## src/rtl/if_stage_if.sv

```systemverilog
// ----------------------------------------------------------------------------
// if_stage_if : bundle of everything the fetch stage exchanges with its
//               neighbours (hazard/branch control, instruction memory, IF/ID).
//
//   stall, flush, halt   hazard controls from downstream
//   br_taken, br_target  branch redirect from execute
//   instruction          word returned by instruction memory for pc_addr
//   pc_addr              current PC to instruction memory
//   if_id_*              IF/ID pipeline register contents to decode
//
// modport master : the fetch stage itself
// modport slave  : the surrounding pipeline / memory / test environment
// ----------------------------------------------------------------------------
interface if_stage_if #(
    parameter int WORD_LEN = 16
);
    logic                stall;
    logic                flush;
    logic                halt;
    logic                br_taken;
    logic [WORD_LEN-1:0] br_target;
    logic [WORD_LEN-1:0] instruction;
    logic [WORD_LEN-1:0] pc_addr;
    logic [WORD_LEN-1:0] if_id_instr;
    logic [WORD_LEN-1:0] if_id_pc;
    logic [WORD_LEN-1:0] if_id_pc_next;
    logic                if_id_valid;

    modport master (
        input  stall, flush, halt, br_taken, br_target, instruction,
        output pc_addr, if_id_instr, if_id_pc, if_id_pc_next, if_id_valid
    );

    modport slave (
        output stall, flush, halt, br_taken, br_target, instruction,
        input  pc_addr, if_id_instr, if_id_pc, if_id_pc_next, if_id_valid
    );
endinterface

```

## src/rtl/if_stage.sv

```systemverilog
// ----------------------------------------------------------------------------
// if_stage : instruction-fetch stage of the 5-stage pipeline.
//
// Owns the PC, presents it combinationally to a zero-latency instruction
// memory and registers the returned word into IF/ID. Per edge, in priority
// order: branch redirect > flush > stall > halt > normal fetch.
//
// Ports:
//   clk        rising-edge pipeline clock
//   rst        asynchronous, active-low reset
//   bus        if_stage_if.master (controls, imem, IF/ID outputs)
//   fetch_cnt  (IF_PERF_CNT_EN only) count of normal-fetch edges
//   stall_cnt  (IF_PERF_CNT_EN only) count of stall-hold edges
//
// Optional feature macro: IF_PERF_CNT_EN adds the two 32-bit performance
// counters; without it the stage has no counter ports or logic.
// ----------------------------------------------------------------------------
module if_stage #(
    parameter int                  WORD_LEN  = 16,
    parameter logic [WORD_LEN-1:0] RESET_PC  = '0,
    parameter logic [WORD_LEN-1:0] PC_STEP   = WORD_LEN'(4),
    parameter logic [WORD_LEN-1:0] NOP_INSTR = '0
) (
    input  logic        clk,
    input  logic        rst,
`ifdef IF_PERF_CNT_EN
    output logic [31:0] fetch_cnt,
    output logic [31:0] stall_cnt,
`endif
    if_stage_if.master  bus
);

    // Which rule this edge takes; decoded once so the PC, IF/ID and the
    // optional counters all agree on the same priority.
    typedef enum logic [2:0] {
        ACT_BRANCH,
        ACT_FLUSH,
        ACT_STALL,
        ACT_HALT,
        ACT_FETCH
    } act_e;

    act_e                act;
    logic [WORD_LEN-1:0] pc;
    logic [WORD_LEN-1:0] pc_inc;

    always_comb begin
        act = ACT_FETCH;
        if (bus.br_taken)   act = ACT_BRANCH;
        else if (bus.flush) act = ACT_FLUSH;
        else if (bus.stall) act = ACT_STALL;   // stall beats halt: IF/ID held
        else if (bus.halt)  act = ACT_HALT;
    end

    // Modulo 2^WORD_LEN: the carry out is simply dropped.
    assign pc_inc      = pc + PC_STEP;
    assign bus.pc_addr = pc;

    always_ff @(posedge clk or negedge rst) begin
        if (!rst) begin
            pc                <= RESET_PC;
            bus.if_id_instr   <= NOP_INSTR;
            bus.if_id_pc      <= '0;
            bus.if_id_pc_next <= '0;
            bus.if_id_valid   <= 1'b0;
        end else begin
            unique case (act)
                ACT_FETCH: begin
                    pc                <= pc_inc;
                    bus.if_id_instr   <= bus.instruction;
                    bus.if_id_pc      <= pc;
                    bus.if_id_pc_next <= pc_inc;
                    bus.if_id_valid   <= 1'b1;
                end
                ACT_STALL: ;   // everything holds
                default: begin
                    // Branch redirects the PC; flush and halt keep it so the
                    // same address is refetched. All three insert a bubble.
                    if (act == ACT_BRANCH) pc <= bus.br_target;
                    bus.if_id_instr   <= NOP_INSTR;
                    bus.if_id_pc      <= '0;
                    bus.if_id_pc_next <= '0;
                    bus.if_id_valid   <= 1'b0;
                end
            endcase
        end
    end

`ifdef IF_PERF_CNT_EN
    always_ff @(posedge clk or negedge rst) begin
        if (!rst) begin
            fetch_cnt <= '0;
            stall_cnt <= '0;
        end else begin
            if (act == ACT_FETCH) fetch_cnt <= fetch_cnt + 32'd1;
            if (act == ACT_STALL) stall_cnt <= stall_cnt + 32'd1;
        end
    end
`endif

endmodule

```

## src/flat_wrapper.sv

```systemverilog
// flat-port wrapper written by rule: the top's interface ports become plain ports
module if_stage_flat 
#(
    parameter int                  WORD_LEN  = 16,
    parameter logic [WORD_LEN-1:0] RESET_PC  = '0,
    parameter logic [WORD_LEN-1:0] PC_STEP   = WORD_LEN'(4),
    parameter logic [WORD_LEN-1:0] NOP_INSTR = '0
)
  (clk, rst, bus_stall, bus_flush, bus_halt, bus_br_taken, bus_br_target, bus_instruction, bus_pc_addr, bus_if_id_instr, bus_if_id_pc, bus_if_id_pc_next, bus_if_id_valid);
  if_stage_if #(.WORD_LEN(WORD_LEN)) bus_i ();
  input  logic clk;
  input  logic rst;
  input wire logic [$bits(bus_i.stall)-1:0] bus_stall;
  input wire logic [$bits(bus_i.flush)-1:0] bus_flush;
  input wire logic [$bits(bus_i.halt)-1:0] bus_halt;
  input wire logic [$bits(bus_i.br_taken)-1:0] bus_br_taken;
  input wire logic [$bits(bus_i.br_target)-1:0] bus_br_target;
  input wire logic [$bits(bus_i.instruction)-1:0] bus_instruction;
  output wire logic [$bits(bus_i.pc_addr)-1:0] bus_pc_addr;
  output wire logic [$bits(bus_i.if_id_instr)-1:0] bus_if_id_instr;
  output wire logic [$bits(bus_i.if_id_pc)-1:0] bus_if_id_pc;
  output wire logic [$bits(bus_i.if_id_pc_next)-1:0] bus_if_id_pc_next;
  output wire logic [$bits(bus_i.if_id_valid)-1:0] bus_if_id_valid;
  assign bus_i.stall = bus_stall;
  assign bus_i.flush = bus_flush;
  assign bus_i.halt = bus_halt;
  assign bus_i.br_taken = bus_br_taken;
  assign bus_i.br_target = bus_br_target;
  assign bus_i.instruction = bus_instruction;
  assign bus_pc_addr = bus_i.pc_addr;
  assign bus_if_id_instr = bus_i.if_id_instr;
  assign bus_if_id_pc = bus_i.if_id_pc;
  assign bus_if_id_pc_next = bus_i.if_id_pc_next;
  assign bus_if_id_valid = bus_i.if_id_valid;
  if_stage #(.WORD_LEN(WORD_LEN), .RESET_PC(RESET_PC), .PC_STEP(PC_STEP), .NOP_INSTR(NOP_INSTR)) u_core (.clk(clk), .rst(rst), .bus(bus_i));
endmodule
```

## config.mk

```make
export PLATFORM = asap7
export DESIGN_NAME = if_stage_flat
export DESIGN_NICKNAME = d
export VERILOG_FILES = /design/src/rtl/if_stage_if.sv /design/src/rtl/if_stage.sv /design/src/flat_wrapper.sv
export SDC_FILE = /design/constraint.sdc
export NUM_CORES = 1
export LEC_CHECK = 0
export ABC_AREA = 1
export CAP_MARGIN = 20
export CORE_MARGIN = 2
export CORE_UTILIZATION = 55
export CORNER = WC
export DETAILED_ROUTE_END_ITERATION = 6
export DONT_BUFFER_PORTS = 1
export PLACE_DENSITY = 0.73
export SETUP_SLACK_MARGIN = 5.0
export SLEW_MARGIN = 20
export SYNTH_ARGS = -nofsm -noshare
export SYNTH_HDL_FRONTEND = slang
export SYNTH_SLANG_ARGS = --single-unit
```

## constraint.sdc

```tcl
# times in ps, capacitances in fF
create_clock -name clk -period 800 [get_ports clk]
set_input_delay 40 -clock clk [delete_from_list [all_inputs] [get_ports clk]]
set_output_delay 40 -clock clk [all_outputs]
set_load 5 [all_outputs]
```

Yosys cells after proc, flatten, opt, wreduce, memory -nomap -nowiden
Index checks and enable logic that the tools add are counted.
- register bits after elaboration: 65
- latch bits: 0
- memory bits (writable): 0
- bits in read-only memories: 0
- input bits: 38
- output and inout bits: 65
- word-level logic and storage cells: 22
- memories: 0
- $add $sub $neg: 1
- $mul: 0
- divide/modulo/power cells: 0
- order comparisons: 0
- equality and inequality tests: 2
- shifts and indexed selects: 0
- muxes and demuxes: 10
- bitwise operators: 1
- reductions and logical operators: 3
- operators with widths (operator ; number):
    $pmux W16 S2 ; 4
    $add A16 B3 Y16 const B ; 1
    $mux W16 ; 1
    $mux W3 ; 4
    $eq A3 B2 Y1 const B ; 1
    $eq A3 B3 Y1 const B ; 1
    $logic_not A3 Y1 ; 1
    $pmux W1 S2 ; 1
    $reduce_and A2 Y1 ; 1
    $reduce_bool A2 Y1 ; 1
    $not A1 Y1 ; 1

Logic depth before layout (Yosys ltp)
Gate-level depths: netlist of run 1.
- depth in word-level cells: 7
- depth in mapped cells: 7
- depth with buffers taken out: 7

Worst setup path before layout of run 1
No wires, ideal clock.
- kind: register to register
- start point: register u_core.pc[10] (netlist: u_core.bus.pc_addr[10])
- end point: register u_core.pc[14] (netlist: u_core.bus.pc_addr[14])
- setup time: 36.6 ps
- data arrival time: 317.7 ps
- required time: 763.4 ps
- setup slack: 445.7 ps
- stages on the path, launching flop included: 7
- path buffers: 0
- period minus slack after synthesis: 354.3 ps
- cell sequence: DFFASRHQNx1 INVx1 AND3x1 NAND2x1 OAI21x1 NAND2x1 AOI21x1
- cells in the longest elaborated chain, start to end: 2
- ends and longest elaborated chain (what ; line ; source):
    start: declaration ; if_stage.sv:44 ; logic [WORD_LEN-1:0] pc;
    start signal: assignment ; if_stage.sv:69 ; pc <= pc_inc;
    start signal: assignment ; if_stage.sv:79 ; if (act == ACT_BRANCH) pc <= bus.br_target;
    $add A16 B3 Y16 ; if_stage.sv:56 ; assign pc_inc = pc + PC_STEP;
    $pmux W16 S2 ; if_stage.sv:67 ; unique case (act)
Every way passes these cells.
A chain may end at the register's enable or synchronous reset.

Worst setup path after layout of run 1
- start point: register u_core.pc[6] (netlist: u_core.bus.pc_addr[6])
- end point: register u_core.pc[12] (netlist: u_core.bus.pc_addr[12])
The elaborated chain is that of the path after synthesis.

==> run summary, run 1 <==
RSZ-0062 raised after global routing: no
Hold_buf cts: 99
Rows: 33
Crit path max-delay cell type: DFFASRHQNx1
Setup bufs post-CTS: 0
Placed cells: 415
CTS tree: done
R2r setup slk: 377 ps
Final min period: 423 ps
Synthesized area per cell: 0.141 sq um
Worst-path clk slew: 50 ps
Syn. warnings: 1
Die area: 176 sq um
Worst hold start: bus_br_taken
First DRT Iteration DRCs: 103
Later-pin clock latency in the skew report: 93 ps
Max-cap violations: 0
Crit path depth: 7
Final global-route overflow total: 0
Final non-filler cell total: 533
Final nets: 500
CP startpoint kind: flop
Post-DP HPWL: 768 um
Design area: 57.1 sq um
Cell count after synthesis: 336
HP Class: primary input to flop
Largest net degree at the start of global routing: 64
Hold Violations, Final: 0
CP endpoint kind: flop
Area of the multi-input gates: 16.2 sq um
FF-to-FF End: u_core.bus.pc_addr[12]
Routed vias: 3,474
Register Area: 23.9 sq um
Fin Setup TNS: 0 ps
Via/cell ratio: 6.52
Worst r2r src: u_core.bus.pc_addr[6]
First-pass GRT wire length: 1.71 mm
Buf+Inv Stages, Crit Path: 2
Most frequent CP cell: AOI21x1
Die width: 13.3 um
CP Class: flop to flop
Root buffer cell: BUFx2
Longest Clk Path Bufs: 2
Final Max Tran Viols: 0
Hold Path Sink: u_core.bus.pc_addr[2]
Leakage: 526 nW
I/O pin count: 103
R2R cell count: 7
Data arrival, critical path: 485 ps
Post-DP Area: 48.0 sq um
Share of layout cells above drive strength 1: 30.8%
Worst vdd ir: 0.727 mV
Yosys reg bits: 63
Core Util, Final: 69.8%
Register area share after synthesis: 50.5%
Residual DRC count: 0
Synth unique cells: 25
Antenna diode count: 0
Crit-path cells: INVx2 -> NAND3x1 -> NOR2x1 -> AOI21x1 -> OAI21x1 -> AOI21x1 -> BUFx2
CTS Buf Count: 9
Die Ht: 13.3 um
Mapped cell area: 47.3 sq um
Port Buffers: 0
Total wire length: 1.11 mm
GRT Overall Usage: 7.58%
Period utilization: 52.8%
Actual slew at the worst max-slew pin: 211 ps
Final Wtd Congestion: 0.548
Initial Utilization: 57.8%
Worst path required time: 862 ps
Final setup fails: 0
Number of global-route vias before repair: 3,211
CTS HTree Levels: 3
Rel. slew slack: 33.9%
Initial DRT Pass Iterations: 3
Clock skew: 9.54 ps
Delay-heaviest family, CP: flip-flops
Fmax: 2.37 GHz
Fillers: 423
Core area: 81.8 sq um
Critical Path Fanout Max: 6
Area grow syn2layout: 20.7%
Hold depth: 3
Pwr/cell area: 2370 mW/mm^2
Antenna Violating Nets Remaining: 0
DR WL/cell: 2.09 um
CTS sink count: 63
CP max stage delay: 123 ps
Status: completed
==> worst reg2reg max path: stages (launching register included) <==
cell	delay, ps
DFFASRHQNx1	123
INVx2	54
NAND3x1	44
NOR2x1	50
AOI21x1	33
OAI21x1	35
AOI21x1	23
BUFx2	29
==> how the worst max path moves through the flow <==
stage	slack [ps]	from	end
after floorplan	446	u_core.bus.pc_addr[10]	u_core.bus.pc_addr[14]
after global placement	420	u_core.bus.pc_addr[4]	u_core.bus.pc_addr[13]
after detailed placement	416	u_core.bus.pc_addr[4]	u_core.bus.pc_addr[13]
after CTS	378	u_core.bus.pc_addr[6]	u_core.bus.pc_addr[12]
after global routing	358	u_core.bus.pc_addr[6]	u_core.bus.pc_addr[12]
final	377	u_core.bus.pc_addr[6]	u_core.bus.pc_addr[12]
==> cell families after synthesis <==
kind of cell	count (synthesis)	share of synthesized area (%)
buf+inv	120	15.3
compound gates	87	21.0
simple gates	64	12.8
flops	63	50.5
xor+xnor	1	0.339
other cells	1	0.0925
==> metrics by stage <==
stage                     power (W)  worst slack (ps)  hold WS (ps)
after floorplan           0.0000797               446          11.8
final                      0.000136               377          13.4
after global placement    0.0000804               420          14.6
after global routing       0.000141               358          5.86
after detailed placement  0.0000806               416          14.3
after CTS                  0.000136               378          3.30
==> sequential cells by signal, summed over array words and instances, names as in the netlist <==
signal,cells
u_core.bus.if_id_instr,16
u_core.bus.if_id_valid,1
u_core.bus.if_id_pc_next,16
u_core.bus.pc_addr,16
u_core.bus.if_id_pc,14
==> cell type report <==
cell class / count / area share [%]
clock buffers: 14 / 2.37
multi-input cells: 152 / 28.3
repair buffers: 104 / 13.6
tie cells: 63 / 4.83
flip-flops and latches: 63 / 41.8
clock inverters: 2 / 0.255
well taps: 66 / 3.37
inverters: 69 / 5.41
==> cells in the final DEF, fill, tap and decap left out <==
cell type and count:
NOR2x2 3, NAND2x1 10, INVx1 64, XOR2x2 1
AOI21x1 15, OR3x2 1, OR4x1 1, AO21x1 8
AOI22x1 1, AO32x1 32, TIEHIx1 63, OAI21x1 30
OA21x2 1, NOR2x1 16, BUFx10 1, INVx2 5
BUFx8 4, BUFx2 113, OR3x1 3, NAND3x1 2
NAND2x2 2, AND3x1 15, INVx3 2, DFFASRHQNx1 63
AND2x2 11
==> cells in the mapped netlist <==
master	n	area (sq um)
AOI22x1	1	0.146
XOR2x2	1	0.160
TIEHIx1	1	0.0437
NAND2x1	10	0.875
NAND3x1	2	0.321
NOR2x1	16	1.40
AND3x1	15	1.31
OR3x1	3	0.262
BUFx2	44	3.21
OA21x2	1	0.102
AO21x1	8	0.700
NOR2x2	3	0.437
OAI21x1	30	3.50
BUFx6f	4	0.583
BUFx4	1	0.102
INVx2	5	0.292
DFFASRHQNx1	63	23.9
INVx1	64	2.80
BUFx4f	2	0.233
AND2x2	11	0.962
OR3x2	1	0.102
AOI21x1	15	1.75
OR4x1	1	0.102
AO32x1	32	3.73
NAND2x2	2	0.292
==> metal layers <==
| metal | wire length (um) | GRT usage [%] |
|---|---|---|
| M2 | 350 | 15.0 |
| M3 | 540 | 15.4 |
| M4 | 155 | 3.61 |
| M5 | 67 | 3.09 |
| M6 | 0 | 0 |
| M7 | 0 | 0 |
==> power by group <==
| group | total, W | internal, W | switching, W |
|---|---|---|---|
| Sequential | 0.0000538 | 0.0000506 | 0.00000309 |
| Clock | 0.0000473 | 0.0000221 | 0.0000252 |
| Combinational | 0.0000344 | 0.0000119 | 0.0000222 |
No activity file was read; power rests on OpenSTA's default activity.
==> inputs of run 2 (changes only) <==
--- a/config.mk
+++ b/config.mk
@@ -12,7 +12,7 @@
 export CORNER = WC
 export DETAILED_ROUTE_END_ITERATION = 6
 export DONT_BUFFER_PORTS = 1
-export PLACE_DENSITY = 0.73
+export PLACE_DENSITY = 0.76
 export SETUP_SLACK_MARGIN = 5.0
 export SLEW_MARGIN = 20
 export SYNTH_ARGS = -nofsm -noshare
==> constraint.sdc (replaced) <==
# times in ps, capacitances in fF
create_clock -name clk -period 340 [get_ports clk]
set_input_delay 17 -clock clk [delete_from_list [all_inputs] [get_ports clk]]
set_output_delay 17 -clock clk [all_outputs]
set_load 5 [all_outputs]
==> run summary, run 2 (synthesis results as in run 1) <==
Final Wtd Congestion: 0.558 (+1.9%)
Worst r2r src: u_core.bus.pc_addr[2]
HP Class: primary input to flop
Worst-path clk slew: 55 ps (+5 ps)
Final Max Tran Viols: 0 (unchanged)
FF-to-FF End: u_core.bus.if_id_pc_next[15]
Hold Violations, Final: 0 (unchanged)
Die Ht: 13.3 um (unchanged)
Core area: 81.8 sq um (unchanged)
Worst path required time: 402 ps (-460 ps)
DR WL/cell: 1.98 um (-5.2%)
First-pass GRT wire length: 1.82 mm (+6.5%)
I/O pin count: 103 (unchanged)
Via/cell ratio: 6.38 (-2.2%)
Later-pin clock latency in the skew report: 95 ps (+2 ps)
Routed vias: 3,927 (+13%)
Pwr/cell area: 5180 mW/mm^2 (+120%)
Share of layout cells above drive strength 1: 42.9% (+12 points)
Initial DRT Pass Iterations: 4 (+1)
Hold depth: 4 (+1)
Final setup fails: 17 (+17)
CTS tree: done
Rel. slew slack: 34.0% (about the same)
Data arrival, critical path: 413 ps (-72 ps)
Rows: 33 (unchanged)
Worst Setup SP: u_core.bus.pc_addr[2]
RSZ-0062 raised after global routing: yes
Die width: 13.3 um (unchanged)
Final min period: 351 ps (-71.6 ps)
Fmax: 2.85 GHz (+20%)
R2r setup slk: -11 ps (-388 ps)
Longest Clk Path Bufs: 2 (unchanged)
Initial Utilization: 57.8% (unchanged)
Area grow syn2layout: 34.8%
CP startpoint kind: flop
Port Buffers: 0 (unchanged)
Status: finished, violations left
Post-DP HPWL: 805 um (+4.8%)
Actual slew at the worst max-slew pin: 211 ps (-0.0317 ps)
CTS Buf Count: 9 (unchanged)
GRT Overall Usage: 7.94% (+0.36 points)
Clock skew: 9.95 ps (+0.403 ps)
Most frequent cells in the layout: 178 x BUFx2, 63 x DFFASRHQNx1, 63 x TIEHIx1
Antenna Violating Nets Remaining: 0 (unchanged)
Commonest non-fill, non-tap cell in the layout: BUFx2
Die area: 176 sq um (unchanged)
Largest net degree at the start of global routing: 64 (unchanged)
Overall Power: 0.000330 W (+140%)
Total wire length: 1.22 mm (+9.6%)
First DRT Iteration DRCs: 106 (+2.9%)
Hold Path Sink: u_core.bus.pc_addr[2]
Number of global-route vias before repair: 3,563 (+11%)
CP Class: flop to flop
Root buffer cell: BUFx2
DP Worst Slack: 0.747 ps (-415 ps)
Critical Path Fanout Max: 5 (-1)
Antenna diode count: 0 (unchanged)
Worst hold start: bus_br_taken
Residual DRC count: 0 (unchanged)
CTS HTree Levels: 3 (unchanged)
R2R cell count: 7 (unchanged)
Final nets: 583 (+17%)
CP endpoint kind: flop
Leakage: 640 nW (+22%)
Post-route setup slack: -10.9 ps (-388 ps)
Max-cap violations: 0 (unchanged)
Failing checks: setup timing
Final global-route overflow total: 0 (unchanged)
Period utilization: 103% (+50 points)
Worst vdd ir: 1.68 mV (+130%)
CTS sink count: 63 (unchanged)
## run 2: changes by cell type in the layout (fill, tap and decap cells not counted), moves of 3 or more
cell,previous run,this run
BUFx2,113,178
BUFx3,0,13
INVx1,64,59
INVx2,5,9
NAND2x1,10,7
NAND2x2,2,5
## run 2: area by class of cell
type / instances / area, sq um
clock inverters: 6 / 0.539
multi-input cells: 152 / 16.4
repair buffers: 187 / 14.2
fillers: 378 / 18.0
inverters: 69 / 3.18
well taps: 66 / 1.92
clock buffers: 10 / 0.831
flip-flops and latches: 63 / 23.9
tie cells: 63 / 2.76
## run 2: worst max path at each step
stage | slack, ps | depth (start not counted) | endpoint
2_1_floorplan | -0.5 | 7 | u_core.bus.pc_addr[14]
3_3_place_gp | 4 | 7 | u_core.bus.if_id_pc_next[14]
3_5_place_dp | 0.7 | 7 | u_core.bus.pc_addr[14]
4_1_cts | -8 | 7 | u_core.bus.pc_addr[14]
5_1_grt | -23 | 7 | u_core.bus.if_id_pc_next[15]
6_report | -11 | 7 | u_core.bus.if_id_pc_next[15]
## run 2: critical path: stages (launching register included)
cell         delay [ps]
DFFASRHQNx1         110
NOR2x2               35
NAND2x2              35
NOR2x2               35
BUFx3                36
AOI21x1              19
OAI21x1              27
OAI21x1              19
## run 2: what timing repair did
action                                  CTS  global route
endpoints found under the hold margin   111            34
hold buffers                            101            41
endpoints found under the setup margin   18            31
setup buffers                             4             4
pin swaps                                 4             7
## run 2: through the flow
| step | std cells | TNS [ps] | hold slack, ps | cell area (sq um) | util [%] |
|---|---|---|---|---|---|
| detailed placement | 450 | 0 | -8.29 | 50.8 | 62.0 |
| global route | 616 | -315 | 4.53 | 63.8 | 78.0 |
| CTS | 571 | -29.4 | -36.2 | 60.1 | 73.4 |
| global placement | 450 | 0 | -8.60 | 50.8 | 62.0 |
| finish | 616 | -79.7 | 12.6 | 63.8 | 78.0 |
| floorplan | 398 | -0.453 | -11.2 | 50.2 | - |
## run 2: routing by layer
layer,track usage [%],routed length (um),vias up
M4,3.86,162,74
M1,-,-,1420
M3,16.5,617,356
M5,2.97,69,0
M6,0,0,0
M2,15.4,372,2077
M7,0,0,-
## run 2: power breakdown
| group | total [W] | leakage, nW | internal (W) | switching (W) |
|---|---|---|---|---|
| Combinational | 0.000101 | 492 | 0.0000412 | 0.0000597 |
| Clock | 0.000104 | 20.6 | 0.0000365 | 0.0000679 |
| Sequential | 0.000125 | 128 | 0.000119 | 0.00000551 |
==> inputs of run 3 (changes only) <==
==> constraint.sdc (replaced) <==
# times in ps, capacitances in fF
create_clock -name clk -period 340 [get_ports clk]
set_input_delay 68 -clock clk [delete_from_list [all_inputs] [get_ports clk]]
set_output_delay 68 -clock clk [all_outputs]
set_load 5 [all_outputs]
==> run summary, run 3 (synthesis results as in run 1) <==
Initial DRT Pass Iterations: 4 (unchanged)
Highest routed layer: M5
CP startpoint kind: flop
Period utilization: 107% (+3.7 points)
Sequential share of power: 36.6% (-1.1 points)
CTS tree: done
Post-DP HPWL: 811 um (+0.82%)
Final setup fails: 32 (+15)
Final global-route overflow total: 0 (unchanged)
Routed vias: 3,695 (-5.9%)
Final Max Tran Viols: 0 (unchanged)
HP Class: primary input to flop
Leakage: 658 nW (+2.7%)
Fmax: 2.75 GHz (-3.5%)
Net Switching: 0.000135 W (+1.6%)
Worst path required time: 402 ps (about the same)
Worst-path clk slew: 59 ps (+4 ps)
CP endpoint kind: flop
Later-pin clock latency in the skew report: 96 ps (+2 ps)
Actual slew at the worst max-slew pin: 215 ps (+3.61 ps)
CTS sink count: 63 (unchanged)
Most frequent cells in the layout: 118 x BUFx2, 63 x DFFASRHQNx1, 63 x TIEHIx1
Pwr/cell area: 5410 mW/mm^2 (+4.4%)
First-pass GRT wire length: 1.80 mm (-1.4%)
DR WL/cell: 2.04 um (+2.8%)
Post-DP Area: 50.7 sq um (-0.11%)
Port Buffers: 0 (unchanged)
Status: finished, violations left
Clock power share: 30.9% (-0.7 points)
Switch share: 39.9% (-0.35 points)
Failing checks: setup timing
Longest Clk Path Bufs: 2 (unchanged)
Commonest non-fill, non-tap cell in the layout: BUFx2
Final Wtd Congestion: 0.562 (+0.63%)
CTS Buf Count: 9 (unchanged)
Area grow syn2layout: 32.3%
GRT Overall Usage: 7.88% (-0.065 points)
Share of layout cells above drive strength 1: 43.3% (+0.42 points)
Root buffer cell: BUFx2
M3 Wirelength: 590 um (-4.4%)
Residual DRC count: 0 (unchanged)
DP Worst Slack: 2.68 ps (+1.93 ps)
Antenna diode count: 0 (unchanged)
Total wire length: 1.17 mm (-3.8%)
Max-cap violations: 0 (unchanged)
Final nets: 543 (-6.9%)
WL M2: 357 um (-4.0%)
Comb pwr share: 32.5% (+1.8 points)
Die area: 176 sq um (unchanged)
Die width: 13.3 um (unchanged)
Die Ht: 13.3 um (unchanged)
Post-route setup slack: -23.5 ps (-12.6 ps)
Critical Path Fanout Max: 5 (unchanged)
CP Class: flop to flop
Via/cell ratio: 6.41 (+0.63%)
Number of global-route vias before repair: 3,501 (-1.7%)
Design area: 62.6 sq um (-1.9%)
First DRT Iteration DRCs: 118 (+11%)
Core area: 81.8 sq um (unchanged)
CTS HTree Levels: 3 (unchanged)
Hold Violations, Final: 0 (unchanged)
Antenna Violating Nets Remaining: 0 (unchanged)
I/O pin count: 103 (unchanged)
Int Pwr: 0.000203 W (+3.1%)
Final min period: 364 ps (+12.6 ps)
Overall Power: 0.000339 W (+2.5%)
Clock skew: 10.0 ps (+0.0984 ps)
Rows: 33 (unchanged)
Data arrival, critical path: 425 ps (+12 ps)
Worst vdd ir: 1.86 mV (+11%)
RSZ-0062 raised after global routing: yes
Largest net degree at the start of global routing: 64 (unchanged)
M4 WL: 167 um (+3.1%)
Rel. slew slack: 32.8% (-1.1 points)
Initial Utilization: 57.8% (unchanged)
==> run 3: changes by cell type in the layout (fill, tap and decap cells not counted), moves of 3 or more <==
cell and delta:
INVx4 +3, BUFx2 -60, INVx3 +4, BUFx6f +18, INVx2 +17, BUFx3 +4, INVx1 -24
==> run 3: worst paths after layout <==
check | from | cells past startpoint | slack, ps | end
worst max-delay path | u_core.bus.pc_addr[2] | 8 | -24 | u_core.bus.if_id_pc_next[14]
min in group asynchronous | rst | 3 | 23 | u_core.bus.if_id_pc_next[10]
worst max register to register | u_core.bus.pc_addr[2] | 8 | -24 | u_core.bus.if_id_pc_next[14]
worst min-delay path | bus_br_taken | 3 | 8 | u_core.bus.if_id_pc_next[2]
max in group asynchronous | rst | 3 | 257 | u_core.bus.if_id_pc[10]
worst min register to register | u_core.bus.if_id_pc_next[11] | 1 | 85 | u_core.bus.if_id_pc_next[11]
==> run 3: what timing repair did <==
item / 4_1_cts / 5_1_grt
setup endpoints to repair: 39 / 59
pin swaps: 4 / 4
endpoints found under the hold margin: 98 / 23
hold buffers: 67 / 3
setup buffers: 29 / 13
==> run 3: metal layers <==
| metal | vias up | track usage, % |
|---|---|---|
| M7 | - | 0 |
| M6 | 0 | 0 |
| M5 | 0 | 3.04 |
| M4 | 71 | 3.79 |
| M3 | 317 | 16.2 |
| M2 | 1967 | 15.5 |
| M1 | 1340 | - |
==> run 3: power by group through the flow <==
| stage | Clock (W) | Combinational, W | Sequential [W] |
|---|---|---|---|
| after detailed placement | 0 | 0.0000701 | 0.000128 |
| after global routing | 0.000111 | 0.000115 | 0.000124 |
| after CTS | 0.000105 | 0.000105 | 0.000124 |
| after global placement | 0 | 0.0000696 | 0.000128 |
| after floorplan | 0 | 0.0000583 | 0.000129 |
| final | 0.000105 | 0.000110 | 0.000124 |
==> run 3: layout make-up <==
class / count / area [sq um]
timing repair buffer: 147 / 12.5
clock buffer: 10 / 0.831
tap: 66 / 1.92
inverter: 69 / 3.67
tie: 63 / 2.76
clock inverter: 6 / 0.539
fill: 379 / 19.2
sequential: 63 / 23.9
multi-input combinational: 152 / 16.4
==> run 3: through the flow <==
step / TNS [ps] / std cells / hold slack (ps) / utilization, %
after global placement: 0 / 448 / 42.7 / 62.0
after detailed placement: 0 / 448 / 42.5 / 62.0
final: -483 / 576 / 7.86 / 76.5
after floorplan: -0.453 / 398 / 39.8 / -
after CTS: -351 / 560 / 1.12 / 74.4
after global routing: -874 / 576 / 1.18 / 76.5
==> run 3: critical path, stage by stage, from the launching register on <==
cell	delay, ps
DFFASRHQNx1	100
BUFx3	35
NOR2x2	21
NAND2x2	37
NOR2x2	39
NAND2x2	28
AND2x2	37
NAND2x2	17
OAI21x1	12
